**src/rtl/tdc_meas_ctrl.sv**
```systemverilog
// ---------------------------------------------------------------------------
// tdc_meas_ctrl
//
// Measurement sequencer for the inverter-chain TDC of the digital V/T sensor.
// For each sample it clears the TDC, arms it, launches one rising edge into
// the chain, registers the captured word, and decodes it to a step count.
// 2^AVG_LOG2 samples are summed and returned with a one-cycle valid pulse and
// batch error/overflow flags.
//
// Build option:
//   TDC_CTRL_BUBBLE_FIX_EN  defined   -> count = popcount of the normalised
//                                        word (bubble tolerant), o_Err tied 0.
//                           undefined -> count = index of the first 0, with
//                                        bubble detection on o_Err.
//
// Ports:
//   i_Clk_Ref    reference clock, also the TDC capture clock
//   i_RST_n      asynchronous active-low reset
//   i_Start      batch request, sampled only while idle
//   i_TDC_out    raw TDC capture word (N_STEPS bits)
//   o_TDC_Rst_n  active-low clear to the TDC flops
//   o_Target_En  launch signal into the TDC chain
//   o_Busy       high whenever a batch is in progress
//   o_Valid      one-cycle pulse, o_Code/o_Err/o_Ovf valid while high
//   o_Code       sum of the batch's decoded samples, held until next o_Valid
//   o_Err        a bubble was seen in some sample of the batch
//   o_Ovf        some sample's edge ran off the end of the chain
// ---------------------------------------------------------------------------
module tdc_meas_ctrl #(
    parameter int N_STEPS  = 48,
    parameter int CNT_W    = 6,
    parameter int AVG_LOG2 = 2,
    parameter int RST_CYC  = 2
) (
    input  logic                      i_Clk_Ref,
    input  logic                      i_RST_n,
    input  logic                      i_Start,
    input  logic [N_STEPS-1:0]        i_TDC_out,
    output logic                      o_TDC_Rst_n,
    output logic                      o_Target_En,
    output logic                      o_Busy,
    output logic                      o_Valid,
    output logic [CNT_W+AVG_LOG2-1:0] o_Code,
    output logic                      o_Err,
    output logic                      o_Ovf
);

    localparam int ACC_W = CNT_W + AVG_LOG2;
    localparam int IDX_W = AVG_LOG2 + 1;
    localparam int RC_W  = $clog2(RST_CYC + 1);

    localparam logic [IDX_W-1:0] N_SAMPLES = IDX_W'(1 << AVG_LOG2);
    localparam logic [RC_W-1:0]  RST_LAST  = RC_W'(RST_CYC - 1);

    typedef enum logic [2:0] {
        ST_IDLE,
        ST_CLR,
        ST_ARM,
        ST_LAUNCH,
        ST_WAIT,
        ST_DECODE,
        ST_DONE
    } state_t;

    state_t             state_q,     state_d;
    logic [RC_W-1:0]    rst_cnt_q,   rst_cnt_d;
    logic [IDX_W-1:0]   idx_q,       idx_d;
    logic [ACC_W-1:0]   acc_q,       acc_d;
    logic               err_acc_q,   err_acc_d;
    logic               ovf_acc_q,   ovf_acc_d;
    logic [N_STEPS-1:0] tdc_q,       tdc_d;
    logic               tdc_rst_n_q, tdc_rst_n_d;
    logic               target_en_q, target_en_d;
    logic               busy_q,      busy_d;
    logic               valid_q,     valid_d;
    logic [ACC_W-1:0]   code_q,      code_d;
    logic               err_q,       err_d;
    logic               ovf_q,       ovf_d;

    // -----------------------------------------------------------------------
    // Sample decode from the registered capture word
    // -----------------------------------------------------------------------
    logic [N_STEPS-1:0] norm;
    logic [CNT_W-1:0]   samp_cnt;
    logic               samp_ovf;
    logic               samp_bubble;
`ifndef TDC_CTRL_BUBBLE_FIX_EN
    logic               zero_seen;
`endif

    always_comb begin : decode
        // Alternate stages are inverting, so even bits read 1 when the edge
        // has not reached them; flip them so "reached" is always 1.
        for (int i = 0; i < N_STEPS; i++) begin
            norm[i] = tdc_q[i] ^ (i % 2 == 0);
        end
        samp_ovf = &norm;
`ifdef TDC_CTRL_BUBBLE_FIX_EN
        samp_bubble = 1'b0;
        samp_cnt    = '0;
        for (int i = 0; i < N_STEPS; i++) begin
            samp_cnt = samp_cnt + CNT_W'(norm[i]);
        end
`else
        // Count is the position of the first unreached stage; any reached
        // stage beyond it is a bubble and does not change the count.
        samp_bubble = 1'b0;
        samp_cnt    = CNT_W'(N_STEPS);
        zero_seen   = 1'b0;
        for (int i = 0; i < N_STEPS; i++) begin
            if (!zero_seen) begin
                if (!norm[i]) begin
                    samp_cnt  = CNT_W'(i);
                    zero_seen = 1'b1;
                end
            end else if (norm[i]) begin
                samp_bubble = 1'b1;
            end
        end
`endif
    end

    // -----------------------------------------------------------------------
    // Next-state and next-output logic
    // -----------------------------------------------------------------------
    always_comb begin : next_state
        // NOTE: every _d starts from a default so no path leaves it unassigned
        // and no latch is inferred.
        state_d   = state_q;
        rst_cnt_d = rst_cnt_q;
        idx_d     = idx_q;
        acc_d     = acc_q;
        err_acc_d = err_acc_q;
        ovf_acc_d = ovf_acc_q;
        tdc_d     = tdc_q;
        valid_d   = 1'b0;
        code_d    = code_q;
        err_d     = err_q;
        ovf_d     = ovf_q;

        case (state_q)
            ST_IDLE: begin
                if (i_Start) begin
                    state_d   = ST_CLR;
                    rst_cnt_d = '0;
                    idx_d     = '0;
                    acc_d     = '0;
                    err_acc_d = 1'b0;
                    ovf_acc_d = 1'b0;
                end
            end
            ST_CLR: begin
                if (rst_cnt_q == RST_LAST) begin
                    state_d   = ST_ARM;
                    rst_cnt_d = '0;
                end else begin
                    rst_cnt_d = rst_cnt_q + 1'b1;
                end
            end
            ST_ARM:    state_d = ST_LAUNCH;
            ST_LAUNCH: state_d = ST_WAIT;
            ST_WAIT: begin
                // The TDC captured at the edge ending LAUNCH; its outputs
                // are settled here and registered at the edge ending WAIT.
                tdc_d   = i_TDC_out;
                state_d = ST_DECODE;
            end
            ST_DECODE: begin
                acc_d     = acc_q + ACC_W'(samp_cnt);
                err_acc_d = err_acc_q | samp_bubble;
                ovf_acc_d = ovf_acc_q | samp_ovf;
                idx_d     = idx_q + 1'b1;
                state_d   = (idx_d == N_SAMPLES) ? ST_DONE : ST_CLR;
            end
            ST_DONE: begin
                valid_d = 1'b1;
                code_d  = acc_q;
                err_d   = err_acc_q;
                ovf_d   = ovf_acc_q;
                state_d = ST_IDLE;
            end
            default: state_d = ST_IDLE;
        endcase

        // Level outputs are decoded from the next state so the registered
        // copy lines up with the state it describes.
        busy_d      = (state_d != ST_IDLE);
        tdc_rst_n_d = !((state_d == ST_IDLE) || (state_d == ST_CLR));
        target_en_d = (state_d == ST_LAUNCH);
    end

    // -----------------------------------------------------------------------
    // State and output registers
    // -----------------------------------------------------------------------
    // NOTE: sequential state uses non-blocking assignments so every flop
    // samples pre-edge values regardless of statement order.
    always_ff @(posedge i_Clk_Ref or negedge i_RST_n) begin
        if (!i_RST_n) begin
            state_q     <= ST_IDLE;
            rst_cnt_q   <= '0;
            idx_q       <= '0;
            acc_q       <= '0;
            err_acc_q   <= 1'b0;
            ovf_acc_q   <= 1'b0;
            tdc_q       <= '0;
            tdc_rst_n_q <= 1'b0;
            target_en_q <= 1'b0;
            busy_q      <= 1'b0;
            valid_q     <= 1'b0;
            code_q      <= '0;
            err_q       <= 1'b0;
            ovf_q       <= 1'b0;
        end else begin
            state_q     <= state_d;
            rst_cnt_q   <= rst_cnt_d;
            idx_q       <= idx_d;
            acc_q       <= acc_d;
            err_acc_q   <= err_acc_d;
            ovf_acc_q   <= ovf_acc_d;
            tdc_q       <= tdc_d;
            tdc_rst_n_q <= tdc_rst_n_d;
            target_en_q <= target_en_d;
            busy_q      <= busy_d;
            valid_q     <= valid_d;
            code_q      <= code_d;
            err_q       <= err_d;
            ovf_q       <= ovf_d;
        end
    end

    assign o_TDC_Rst_n = tdc_rst_n_q;
    assign o_Target_En = target_en_q;
    assign o_Busy      = busy_q;
    assign o_Valid     = valid_q;
    assign o_Code      = code_q;
    assign o_Err       = err_q;
    assign o_Ovf       = ovf_q;

endmodule
```
**config.mk**
```make
export PLATFORM = asap7
export DESIGN_NAME = tdc_meas_ctrl
export DESIGN_NICKNAME = d
export VERILOG_FILES = /design/src/rtl/tdc_meas_ctrl.sv
export SDC_FILE = /design/constraint.sdc
export NUM_CORES = 1
export LEC_CHECK = 0
export BUFFER_PORTS_ARGS = -buffer_cell BUFx2_ASAP7_75t_R
export CAP_MARGIN = 40
export CORE_UTILIZATION = 59
export CORNER = WC
export CTS_BUF_LIST = BUFx16f_ASAP7_75t_R
export DETAILED_ROUTE_END_ITERATION = 16
export PLACE_DENSITY = 0.94
export RECOVER_POWER = 25
export SYNTH_ARGS = -nofsm -noshare
export SYNTH_HDL_FRONTEND = slang
export SYNTH_SLANG_ARGS = --single-unit
```
**constraint.sdc**
```tcl
# times in ps, capacitances in fF
create_clock -name i_Clk_Ref -period 1098 [get_ports i_Clk_Ref]
set_clock_uncertainty 20 [all_clocks]
set_input_delay 0 -clock i_Clk_Ref [delete_from_list [all_inputs] [get_ports i_Clk_Ref]]
set_output_delay 0 -clock i_Clk_Ref [all_outputs]
set_load 0.5 [all_outputs]
```
# Word-level counts from Yosys, hierarchy flattened
# Cells that the tools add are included.
[classes] n_addsub=3 eq_ne=11 mux=297 bitwise=26 n_reduce_logical=10
[ops] operator="two-way mux 6 bit" count=95
[ops] operator="two-way mux 1 bit" count=189
[ops] operator="AND reduction 48 bit" count=1
[ops] operator="NOT 1 bit" count=24
[ops] operator="case mux 3 bit (6 select lines)" count=1
[ops] operator="case mux 8 bit (2 select lines)" count=1
[ops] operator="== test 3 bit (second input constant)" count=4
[ops] operator="two-way mux 3 bit" count=4
[ops] operator="== test 3 x 2 -> 1 bit (second input constant)" count=3
[ops] operator="adder 8 x 6 -> 8 bit" count=1
[ops] operator="two-way mux 8 bit" count=1
[ops] operator="== test 3 x 1 -> 1 bit (second input constant)" count=2
[ops] operator="logical NOT 3 bit" count=2
[ops] operator="case mux 3 bit (2 select lines)" count=1
[ops] operator="two-way mux 2 bit" count=2
[ops] operator="case mux 1 bit (2 select lines)" count=2
[ops] operator="case mux 2 bit (2 select lines)" count=1
[ops] operator="AND reduction 2 bit" count=2
[ops] operator="nonzero test 2 bit" count=2
[ops] operator="adder 3 x 1 -> 3 bit (second input constant)" count=1
[ops] operator="nonzero test 3 bit" count=1
[ops] operator="adder 2 x 1 -> 2 bit (second input constant)" count=1
[ops] operator="== test 2 x 1 -> 1 bit (second input constant)" count=1
[ops] operator="!= test 2 bit (second input constant)" count=1
[ops] operator="3 further kinds" count=4
[word_totals] register_bits=80 inputBits=51 out_inout_bits=14 wordCells=361

# Logic depth before layout (Yosys ltp)
# Gate-level depths: netlist (run 1).
[logic_depth] depth_word=97 ltp_mapped=20 mapped_depth_nobuf=20

# Worst setup path after synthesis (run 1)
# Ideal clock, no wire load.
[synth_path] path_type="flip-flop to flip-flop" from="register tdc_q[11]" to="register acc_q[7]" setup_time_ps=12.2 t_arrival_ps=907.4 t_required_ps=1065.8 path_slack_ps=158.4 path_stages_with_launch=21 n_path_buf=0 synth_period_minus_slack_ps=939.6 path_cell_list="DFFASRHQNx1 > INVx2 > AND5x2 > AND5x2 > AND4x2 > AND3x1 > OA211x2 > OR3x1 > AOI21x1 > OA21x2 > FAx1 > INVx1 > FAx1 > INVx1 > FAx1 > FAx1 > FAx1 > AND3x1 > OR3x1 > INVx1 > AO21x1"
[synth_between] elab_chain_len=76 word_cells_on_any_way=113 cone_classes="1 x add/sub; 112 x mux"
[synth_lines] item="from (decl)" line="71" text="logic [N_STEPS-1:0] tdc_q, tdc_d;"
[synth_lines] item="from (signal assigned)" line="220" text="tdc_q <= tdc_d;"
[synth_lines] item="two-way mux 6 bit" line="112" text="if (!norm[i]) begin"
[synth_lines] item="two-way mux 6 bit" line="111" text="if (!zero_seen) begin"
[synth_lines] item="two-way mux 6 bit" line="112"
[synth_lines] item="two-way mux 6 bit" line="111"
[synth_lines] item="two-way mux 6 bit" line="112"
[synth_lines] item="two-way mux 6 bit" line="111"
[synth_lines] item="two-way mux 6 bit" line="112"
[synth_lines] item="two-way mux 6 bit" line="111"
[synth_lines] item="[60 not listed]"
[synth_lines] item="two-way mux 6 bit" line="112"
[synth_lines] item="two-way mux 6 bit" line="111"
[synth_lines] item="two-way mux 6 bit" line="112"
[synth_lines] item="two-way mux 6 bit" line="111"
[synth_lines] item="two-way mux 6 bit" line="112"
[synth_lines] item="two-way mux 6 bit *" line="111"
[synth_lines] item="adder 8 x 6 -> 8 bit *" line="169" text="acc_d = acc_q + ACC_W'(samp_cnt);"
[synth_lines] item="case mux 8 bit (2 select lines) *" line="141" text="case (state_q)"
[synth_lines] item="to (signal assigned)" line="202" text="acc_q <= '0;"
[synth_lines] item="to (signal assigned)" line="217" text="acc_q <= acc_d;"
[synth_lines] item="to (decl)" line="68" text="logic [ACC_W-1:0] acc_q, acc_d;"
# Every way passes the cells marked *; elsewhere a longest branch is shown, timed or not.
# A chain may end at the register's enable or synchronous reset.

# Worst setup path in the final report (run 1)
# Ends and elaborated chain as after synthesis.

==> flow_summary.toml, run 1 <==
[floorplanning]
core_area_um2 = 117.2
rows = 40
die_area_um2 = 166.2
die_h_um = 12.89
start_util_pct = 59.69
die_w_um = 12.89
io_pins = 65

[grt]
grt_overflow = 0
grt_pass1_wl_um = 2573
grt_pass1_vias = 5516
grt_usage_pct = 11.93
grt_max_degree = 54

[clocking]
cts_buffer_depth = 2
cts_setup_buffers = 0
htree_levels = 3
cts_buffers = 9
cts.sinks = 80
clock_latency_ps = 67
clk_pin_slew_worst_paths_ps = 16
cts_root_buffer = "BUFx16f"
cts_tree = "built"
holdBufCountCts = 96

[route]
ant_nets = 0
via_per_inst = 7.057
drc_errors = 0
wl_m3_um = 850
drtIter0Drc = 213
totalWireLength_um = 1588
dr_total_vias = 5970
wl_m4_um = 201
dr.pass1.iters = 4
drt-m2-wl_um = 471
wire_per_inst_um = 1.877

[timing]
slew_violations = 54
fin_crit_ps = 1006
layout_setup_ws_ps = 92.17
tightest_slew_ps = 363.8
finalHoldViolCount = 0
rsz0062_at_grt = "no"
fin_setup_tns_ps = 0
max-slew-margin-rel_pct = -13.70
timing.fmax_mhz = 994.2
period_share_pct = 91.61
report.final.setup_viol = 0

[synthesis]
synth-seq-area-share_pct = 43.34
synth_area_um2 = 69.97
synthSimpleGateAreaFrac_pct = 25.48
synth_fa_ha_area_share_pct = 1.459
synth_cell_types = 35
async_reset_ff_share_pct = 100.0
synth_seq_cells = 80
avgSynthCellArea_um2 = 0.1323
synth_comb_area_leader = "simple AND/OR/NAND/NOR gates"
synthFlopType = "DFFASRHQNx1"
synth_compound_area_share_pct = 21.78
synth_xor_area_share_pct = 0.2292
yosys_warnings = 1
syn_inst = 529

[critical_path]
critPathLaunch = "tdc_q[11]$_DFFE_PN0P_"
crit_path_end_kind = "flip-flop"
required_ps = 1134
arrival_ps = 1041
crit_type = "reg2reg"
worstSetupStartpointType = "flip-flop"
rr_endpoint = "acc_q[7]$_DFFE_PN0P_"
rrSetupSlack_ps = 92
r2r-start = "tdc_q[11]$_DFFE_PN0P_"
reg2regPathDepth = 20
endpoint = "acc_q[7]$_DFFE_PN0P_"
path_max_fanout = 8

[pwr]
sequentialPowerShare_pct = 38.1
switching_share_pct = 36.57
p_int_uw = 224.7
p_leak_nw = 929.6
combPwrFrac_pct = 41.3
switching_power_uw = 130.1
powerDensity_nw_per_um2 = 3980
pwr-share-clk_pct = 20.6
ir_drop_v = 0.002424

[status]
violations = "slew limit"
run_status = "complete, but fails checks"

[run]
drv_cap = 0

[finish]
fill_cells = 492
final_nets = 817
area_growth_pct = 27.76
drive_above_1_share_pct = 39.56
diodes = 0

[placed_design]
port_buffers = 64
globalplace.congestion = 0.5829
hpwl_um = 1061
preCtsSetupSlack_ps = 107.9

[worst_hold_path]
hp-class = "in2reg"
min_from = "i_TDC_out[43]"
## final cells by class
cell class | instances | area [um2] | area share, %
inverter | 87 | 3.820 | 4.273
tap | 80 | 2.333 | 2.610
multi-input combinational | 340 | 34.25 | 38.31
timing repair buffer | 163 | 11.88 | 13.29
clock inverter | 7 | 0.3937 | 0.4404
sequential | 80 | 30.33 | 33.93
tie | 80 | 3.499 | 3.915
clock buffer | 9 | 2.887 | 3.229
## per-layer routing
metal / up-vias / global-route usage, % / share of wire (%)
M6: 0 / 0 / 0
M5: 0 / 3.876 / 4.1
M1: 2179 / - / -
M7: - / 0 / 0
M4: 71 / 3.367 / 13
M2: 3198 / 24.87 / 30
M3: 522 / 26.11 / 54
## flip-flops by register name, summed over array words and instances (netlist names), 2 cells and up
signal	count
acc_q	8
state_q	3
o_Code	8
idx_q	3
rst_cnt_q	2
tdc_q	48
## through the flow
step           instance area [um2]  utilization, %  hold WS, ps  instances  power, mW
2_1_floorplan                73.42               -       -48.25        608     0.2510
3_3_place_gp                 79.13           67.50        16.37        734     0.2695
3_5_place_dp                 79.13           67.50        17.84        734     0.2741
4_1_cts                      89.51           76.36       0.4635        846     0.3518
5_1_grt                      89.39           76.26       0.2916        846     0.3666
6_report                     89.39           76.26        1.439        846     0.3558
## cell families after synthesis
logic type / Yosys count
and+or+nand+nor: 188
other: 1
AOI/OAI and AO/OA: 146
adders and majority gates: 5
buffers and inverters: 108
DFF: 80
xor gates and xnor gates: 1
## Yosys cell counts, types with 4 or more instances
cell type,instances,area [um2]
AO32x1,6,0.6998
AO22x1,7,0.9185
AND4x1,14,1.429
OA21x2,29,2.960
BUFx2,21,1.531
INVx1,86,3.762
DFFASRHQNx1,80,30.33
FAx1,5,1.021
AO221x1,4,0.5832
AO21x1,69,6.036
OR4x1,7,0.7144
AOI21x1,4,0.4666
AND3x1,26,2.274
NOR2x1,11,0.9623
AND2x2,64,5.599
OR2x2,7,0.6124
NAND2x1,18,1.575
OA211x2,15,1.750
OR3x1,28,2.449
## power groups by stage
stage          sequential (mW)  clock, mW  combinational, mW
6_report                 0.136     0.0731              0.147
5_1_grt                  0.138     0.0754              0.153
4_1_cts                  0.134     0.0728              0.145
3_5_place_dp             0.135          0              0.139
3_3_place_gp             0.134          0              0.136
2_1_floorplan            0.127          0              0.124
## critical path, stage by stage (launching register included)
cell and delay (ps):
DFFASRHQNx1 114, INVx2 30, AND5x2 71, AND5x2 79, AND4x2 81, NAND3x1 33
OR4x1 62, INVx1 26, AOI21x1 21, OA21x2 32, FAx1 35, INVx1 28
FAx1 34, INVx1 27, FAx1 44, FAx1 51, FAx1 58, AND3x1 66
OR3x1 34, INVx1 12, AO21x1 32
## cell usage in the layout (no fill, tap or decap), types with 3 or more instances in the layout
cell type    count
OR3x1           28
FAx1             5
BUFx16f          9
NAND2x1         18
OR4x1            7
DFFASRHQNx1     80
AO22x1           7
AND2x2          64
AND5x2           3
AND3x1          26
NOR2x1          11
AO32x1           6
TIEHIx1         80
BUFx2          163
AND5x1           3
OA21x2          29
AND4x1          14
OAI21x1          3
OR2x2            7
INVx2            5
OA211x2         15
INVx1           88
AO221x1          4
AOI21x1          4
AO21x1          69
## worst min-delay path by stage
stage | to | slack (ps) | depth (start not counted)
floorplan | acc_q[0]$_DFFE_PN0P_ | -48 | 0
global placement | tdc_q[18]$_DFFE_PN0P_ | 16 | 2
detailed placement | tdc_q[0]$_DFFE_PN0P_ | 18 | 2
CTS | tdc_q[18]$_DFFE_PN0P_ | 0.5 | 4
global route | tdc_q[43]$_DFFE_PN0P_ | 0.3 | 4
finish | tdc_q[43]$_DFFE_PN0P_ | 1 | 4
No activity file was read; power rests on OpenSTA's default activity.
==> inputs of run 2 (changes only) <==
- CORE_UTILIZATION: 59 -> 40
- PLACE_DENSITY: 0.94 -> 0.72
==> run 2 against run 1 <==
  * The flow still finishes with violations (slew limit)
  * Maximum frequency rose by 0.33%
  * Core utilization is 23 points lower
  * Wire length is 5.5% lower
  * Worst hold slack better by 9.9 ps
  * Die area rose by 40%
==> flow_summary.toml, run 2 (same netlist as run 1, synthesis figures left out) <==
[floorplanning]
rows = 48
io_pins = 65
die_w_um = 15.23
die_h_um = 15.23
core_area_um2 = 170.8
die_area_um2 = 231.8
start_util_pct = 40.97

[critical_path]
critPathLaunch = "tdc_q[11]$_DFFE_PN0P_"
arrival_ps = 1038
cpMostUsedCell = "FAx1"
crit_chain = "INVx2 > AND5x2 > AND5x2 > AND4x2 > AND3x1 > OA211x2 > OR3x1 > AOI21x1 > OA21x2 > FAx1 > INVx1 > FAx1 > INVx1 > FAx1 > FAx1 > FAx1 > AND3x1 > OR3x1 > INVx1 > AO21x1"
cpPeakStageDelay_ps = 112
crit_buf_inv = 4
required_ps = 1134
reg2regPathDepth = 20
worstSetupStartpointType = "flip-flop"
crit_type = "reg2reg"
rr_endpoint = "acc_q[7]$_DFFE_PN0P_"
cp_top_family = "simple AND/OR/NAND/NOR gates"
crit_path_end_kind = "flip-flop"
rrSetupSlack_ps = 95
cpMaxStageDelayCell = "DFFASRHQNx1"
r2r-start = "tdc_q[11]$_DFFE_PN0P_"
path_max_fanout = 8

[grt]
grt_max_degree = 49
grt_pass1_vias = 5430
grt_overflow = 0
grt_usage_pct = 8.182
grt_pass1_wl_um = 2452

[worst_hold_path]
whs_endpoint = "rst_cnt_q[1]$_DFFE_PN0P_"
hold_depth = 5
hp-class = "in2reg"
min_from = "i_Start"

[clocking]
cts_root_buffer = "BUFx16f"
htree_levels = 3
cts.sinks = 80
holdBufCountCts = 106
cts_buffer_depth = 2
clk_pin_slew_worst_paths_ps = 17
clock_latency_ps = 69
cts_tree = "built"
cts_setup_buffers = 0
cts_buffers = 9

[pwr]
sequentialPowerShare_pct = 37.6
p_leak_nw = 944.6
ir_drop_v = 0.001263
combPwrFrac_pct = 41.0
switching_share_pct = 36.15
power_uw = 356.9
p_int_uw = 227.0
powerDensity_nw_per_um2 = 3931
pwr-share-clk_pct = 21.4
switching_power_uw = 129.0

[finish]
largest_register = "tdc_q"
diodes = 0
largest_reg_flops = 48
final_common_cell = "BUFx2"
final_util_pct = 53.17
seqCellArea_um2 = 30.33
stdcell_count = 872
drive_above_1_share_pct = 40.46
fill_cells = 861
layout_common_cells = "BUFx2 (172), INVx1 (87), DFFASRHQNx1 (80), TIEHIx1 (80), AO21x1 (69)"
final_area_um2 = 90.79
area_growth_pct = 29.76
multi_input_comb_area_um2 = 34.25
final_nets = 827

[route]
dr.pass1.iters = 4
dr_total_vias = 5676
wire_per_inst_um = 1.721
drtIter0Drc = 98
drc_errors = 0
via_per_inst = 6.509
totalWireLength_um = 1501
ant_nets = 0

[placed_design]
preCtsSetupSlack_ps = 109.5
placedCellCount = 750
post_dp_cell_area_um2 = 79.61
port_buffers = 64
globalplace.congestion = 0.5749
hpwl_um = 1116

[status]
violations = "slew limit"
run_status = "complete, but fails checks"

[timing]
tightest_slew_ps = 325.1
fin_setup_tns_ps = 0
slew_violations = 49
timing.fmax_mhz = 997.5
report.final.setup_viol = 0
fin_crit_ps = 1003
rsz0062_at_grt = "no"
finalHoldViolCount = 0
max-slew-margin-rel_pct = -1.585
period_share_pct = 91.31
layout_setup_ws_ps = 95.47
hold_ws_ps = 11.29

[run]
drv_cap = 0
## run 2: power by group through the flow
stage / clock, mW / sequential (mW) / combinational (mW)
2_1_floorplan: 0 / 0.127 / 0.124
3_3_place_gp: 0 / 0.134 / 0.137
3_5_place_dp: 0 / 0.135 / 0.139
4_1_cts: 0.0767 / 0.134 / 0.146
5_1_grt: 0.0792 / 0.137 / 0.154
6_report: 0.0763 / 0.134 / 0.146
## run 2: worst max path at each step
stage / end / slack (ps) / cells past startpoint
after floorplan: acc_q[7]$_DFFE_PN0P_ / 158 / 20
after global placement: acc_q[7]$_DFFE_PN0P_ / 130 / 20
after detailed placement: acc_q[7]$_DFFE_PN0P_ / 110 / 20
after CTS: acc_q[7]$_DFFE_PN0P_ / 104 / 20
after global routing: acc_q[7]$_DFFE_PN0P_ / 62 / 20
final: acc_q[7]$_DFFE_PN0P_ / 95 / 20
## run 2: routing by layer
metal	share of wire (%)	routed length, um	global-route usage (%)	up-vias
M5	3.0	45	2.324	0
M6	0	0	0	0
M2	38	567	18.12	3132
M4	9.3	139	2.765	52
M7	0	0	0	-
M3	50	749	16.75	293
M1	-	-	-	2199
## run 2: area by class of cell
type	count	area share (%)
flip-flops and latches	80	33.40
clock buffers	9	3.180
tie cells	80	3.854
inverters	87	4.207
clock inverters	7	0.6424
multi-input cells	340	37.72
well taps	96	3.083
repair buffers	173	13.91
## run 2: tightest hold or removal path: cells and delay by family
family          cells  cell delay (ps)
compound gates      2               47
buf+inv             3               74
==> inputs of run 3 (changes only) <==
- ABC_AREA: not set -> 1
- HOLD_SLACK_MARGIN: not set -> 5.0
==> run 3 against run 2 <==
  * The flow still finishes with violations (slew limit)
  * Non-clock buffer count is 76 higher
  * Critical path type unchanged
  * Cell count increased by 13%
  * Worst setup slack got worse by 85 ps
  * Wire length shrank 1.9%
  * Via count is 3.3% higher
  * Core utilization is 1.6 points higher
  * Combinational power increased by 29%
==> flow_summary.toml, run 3 <==
[timing]
tightest_slew_ps = 560.4
report.final.setup_viol = 0
slew_violations = 81
rsz0062_at_grt = "yes"
timing.fmax_mhz = 919.2
fin_crit_ps = 1088
finalHoldViolCount = 0
max-slew-margin-rel_pct = -75.12
period_share_pct = 99.08

[clocking]
cts.sinks = 80
clock_latency_ps = 67
cts_root_buffer = "BUFx16f"
cts_tree = "built"
cts_buffer_depth = 2
clk_pin_slew_worst_paths_ps = 16
cts_buffers = 9
htree_levels = 3

[synthesis]
synth_commonest_cells = "INVx1 (89), NOR2x1 (85), DFFASRHQNx1 (80)"
synth_cell_types = 40
synth_compound_area_share_pct = 21.35
synth-seq-area-share_pct = 40.74
synth_comb_area_leader = "simple AND/OR/NAND/NOR gates"
synth_seq_cells = 80
avgSynthCellArea_um2 = 0.1304
yosysMostFrequentCell = "INVx1"
yosys_warnings = 1
synth_top_area_share_pct = 40.74
netlist.top_cell.by_area = "DFFASRHQNx1"
async_reset_ff_share_pct = 100.0
syn_inst = 571
synth_xor_area_share_pct = 0
synth_area_um2 = 74.45
synthFlopType = "DFFASRHQNx1"
synthSimpleGateAreaFrac_pct = 27.81
synth.area.top_cells = "DFFASRHQNx1 (41%), NOR2x1 (10%), AO21x1 (8.9%), INVx1 (5.2%), AND3x1 (3.6%)"
synth_fa_ha_area_share_pct = 1.371

[route]
wl_m4_um = 115
wire_per_inst_um = 1.490
via_per_inst = 5.937
dr_total_vias = 5866
ant_nets = 0
drc_errors = 0
drt-m2-wl_um = 544
wl_m3_um = 772
drtIter0Drc = 154
totalWireLength_um = 1472
dr.pass1.iters = 4

[grt]
grt_pass1_vias = 5642
grt_overflow = 0
grt_pass1_wl_um = 2474
grt_max_degree = 81
grt_usage_pct = 7.652

[placed_design]
globalplace.congestion = 0.5768
placedCellCount = 808
port_buffers = 64
hpwl_um = 1039

[critical_path]
crit_path_end_kind = "flip-flop"
cpMaxStageDelayCell = "DFFASRHQNx1"
cpMostUsedCell = "FAx1"
path_max_fanout = 5
cpPeakStageDelay_ps = 100
crit_type = "reg2reg"
worstSetupStartpointType = "flip-flop"
required_ps = 1111
arrival_ps = 1101

[finish]
final_util_pct = 54.74
drive_above_1_share_pct = 38.96
final_nets = 939
layout_common_cells = "BUFx2 (248), INVx1 (89), NOR2x1 (85)"
largest_reg_flops = 48
area_growth_pct = 35.08
stdcell_count = 988
diodes = 0
final_common_cell = "BUFx2"
largest_register = "tdc_q"

[floorplanning]
start_util_pct = 40.52
io_pins = 65
die_h_um = 15.64
die_w_um = 15.64
die_area_um2 = 244.7
core_area_um2 = 183.7
rows = 50

[pwr]
powerDensity_nw_per_um2 = 3832
ir_drop_v = 0.001214
p_leak_nw = 1079

[status]
run_status = "complete, but fails checks"
violations = "slew limit"

[run]
drv_cap = 0

[worst_hold_path]
hp-class = "in2reg"
==> run 3: cell types whose count changed in the layout (fill, tap and decap cells not counted), sizes merged, moves of 14 or more <==
cell,delta
OR3,-20
BUF,+76
AND2,-46
AND3,+14
AND4,-14
NOR2,+82
==> run 3: worst max-delay path, delay by kind of cell (launching register included) <==
kind / cells / cell delay (ps)
DFF: 1 / 100
buffers and inverters: 6 / 137
AOI/OAI and AO/OA: 2 / 55
and+or+nand+nor: 17 / 516
adders and majority gates: 5 / 221
==> run 3: area by class of cell <==
cell class                      count  area [um2]
Clock buffer                        9       2.887
Clock inverter                      7      0.4666
Fill cell                         936       83.15
Inverter                           98       4.476
Multi-Input combinational cell    365       37.79
Sequential cell                    80       30.33
Tap cell                          100       2.916
Tie cell                           80       3.499
Timing Repair Buffer              249       18.20
==> run 3: where the power goes <==
group          switching [mW]  internal [mW]  total, mW  leakage (nW)
Sequential             0.0294         0.0942      0.124           169
Combinational          0.0919         0.0950      0.188           840
Clock                  0.0282         0.0456     0.0738          70.0
Total                   0.149          0.235      0.385          1080
==> run 3: kinds of logic after synthesis <==
group,count (synthesis)
other cells,1
fa+ha+maj,5
simple gates,207
flops,80
buf+inv,125
compound gates,153
==> run 3: path summary, 6_finish.rpt <==
check,start,to,slack [ps],cells past startpoint
max,tdc_q[5]$_DFFE_PN0P_,acc_q[7]$_DFFE_PN0P_,10,30
min,i_Start,rst_cnt_q[0]$_DFFE_PN0P_,6,5
max reg2reg,tdc_q[5]$_DFFE_PN0P_,acc_q[7]$_DFFE_PN0P_,10,30
min reg2reg,ovf_acc_q$_DFFE_PN0P_,o_Ovf$_DFFE_PN0P_,83,2
max in group asynchronous,i_RST_n,tdc_q[7]$_DFFE_PN0P_,855,3
min in group asynchronous,i_RST_n,o_Ovf$_DFFE_PN0P_,85,3
==> run 3: through the flow <==
stage	total power [mW]	hold slack (ps)	TNS (ps)	instance area, um2	worst slack, ps
detailed placement	0.2769	16.45	-1.673	85.12	-1.673
global placement	0.2759	16.00	0	85.12	11.91
CTS	0.3833	5.527	0	99.89	0.2617
finish	0.3853	6.093	0	100.6	10.10
global route	0.4017	8.097	-70.69	100.6	-44.77
floorplan	0.2548	-48.25	0	77.90	13.20
==> run 3: timing repair <==
item / CTS / global route
endpoints found under the setup margin: 1 / 3
pin swaps: 9 / 11
hold buffers: 147 / 0
resized for setup: 2 / 2
endpoints found under the hold margin: 130 / 0
setup buffers: 8 / 9
==> run 3: metal layers <==
metal / share of wire [%] / up-vias / global-route usage, %
M2: 37 / 3158 / 16.36
M5: 2.6 / 0 / 2.092
M6: 0 / 0 / 0
M7: 0 / - / 0
M3: 52 / 274 / 16.32
M1: - / 2397 / -
M4: 7.8 / 37 / 2.399
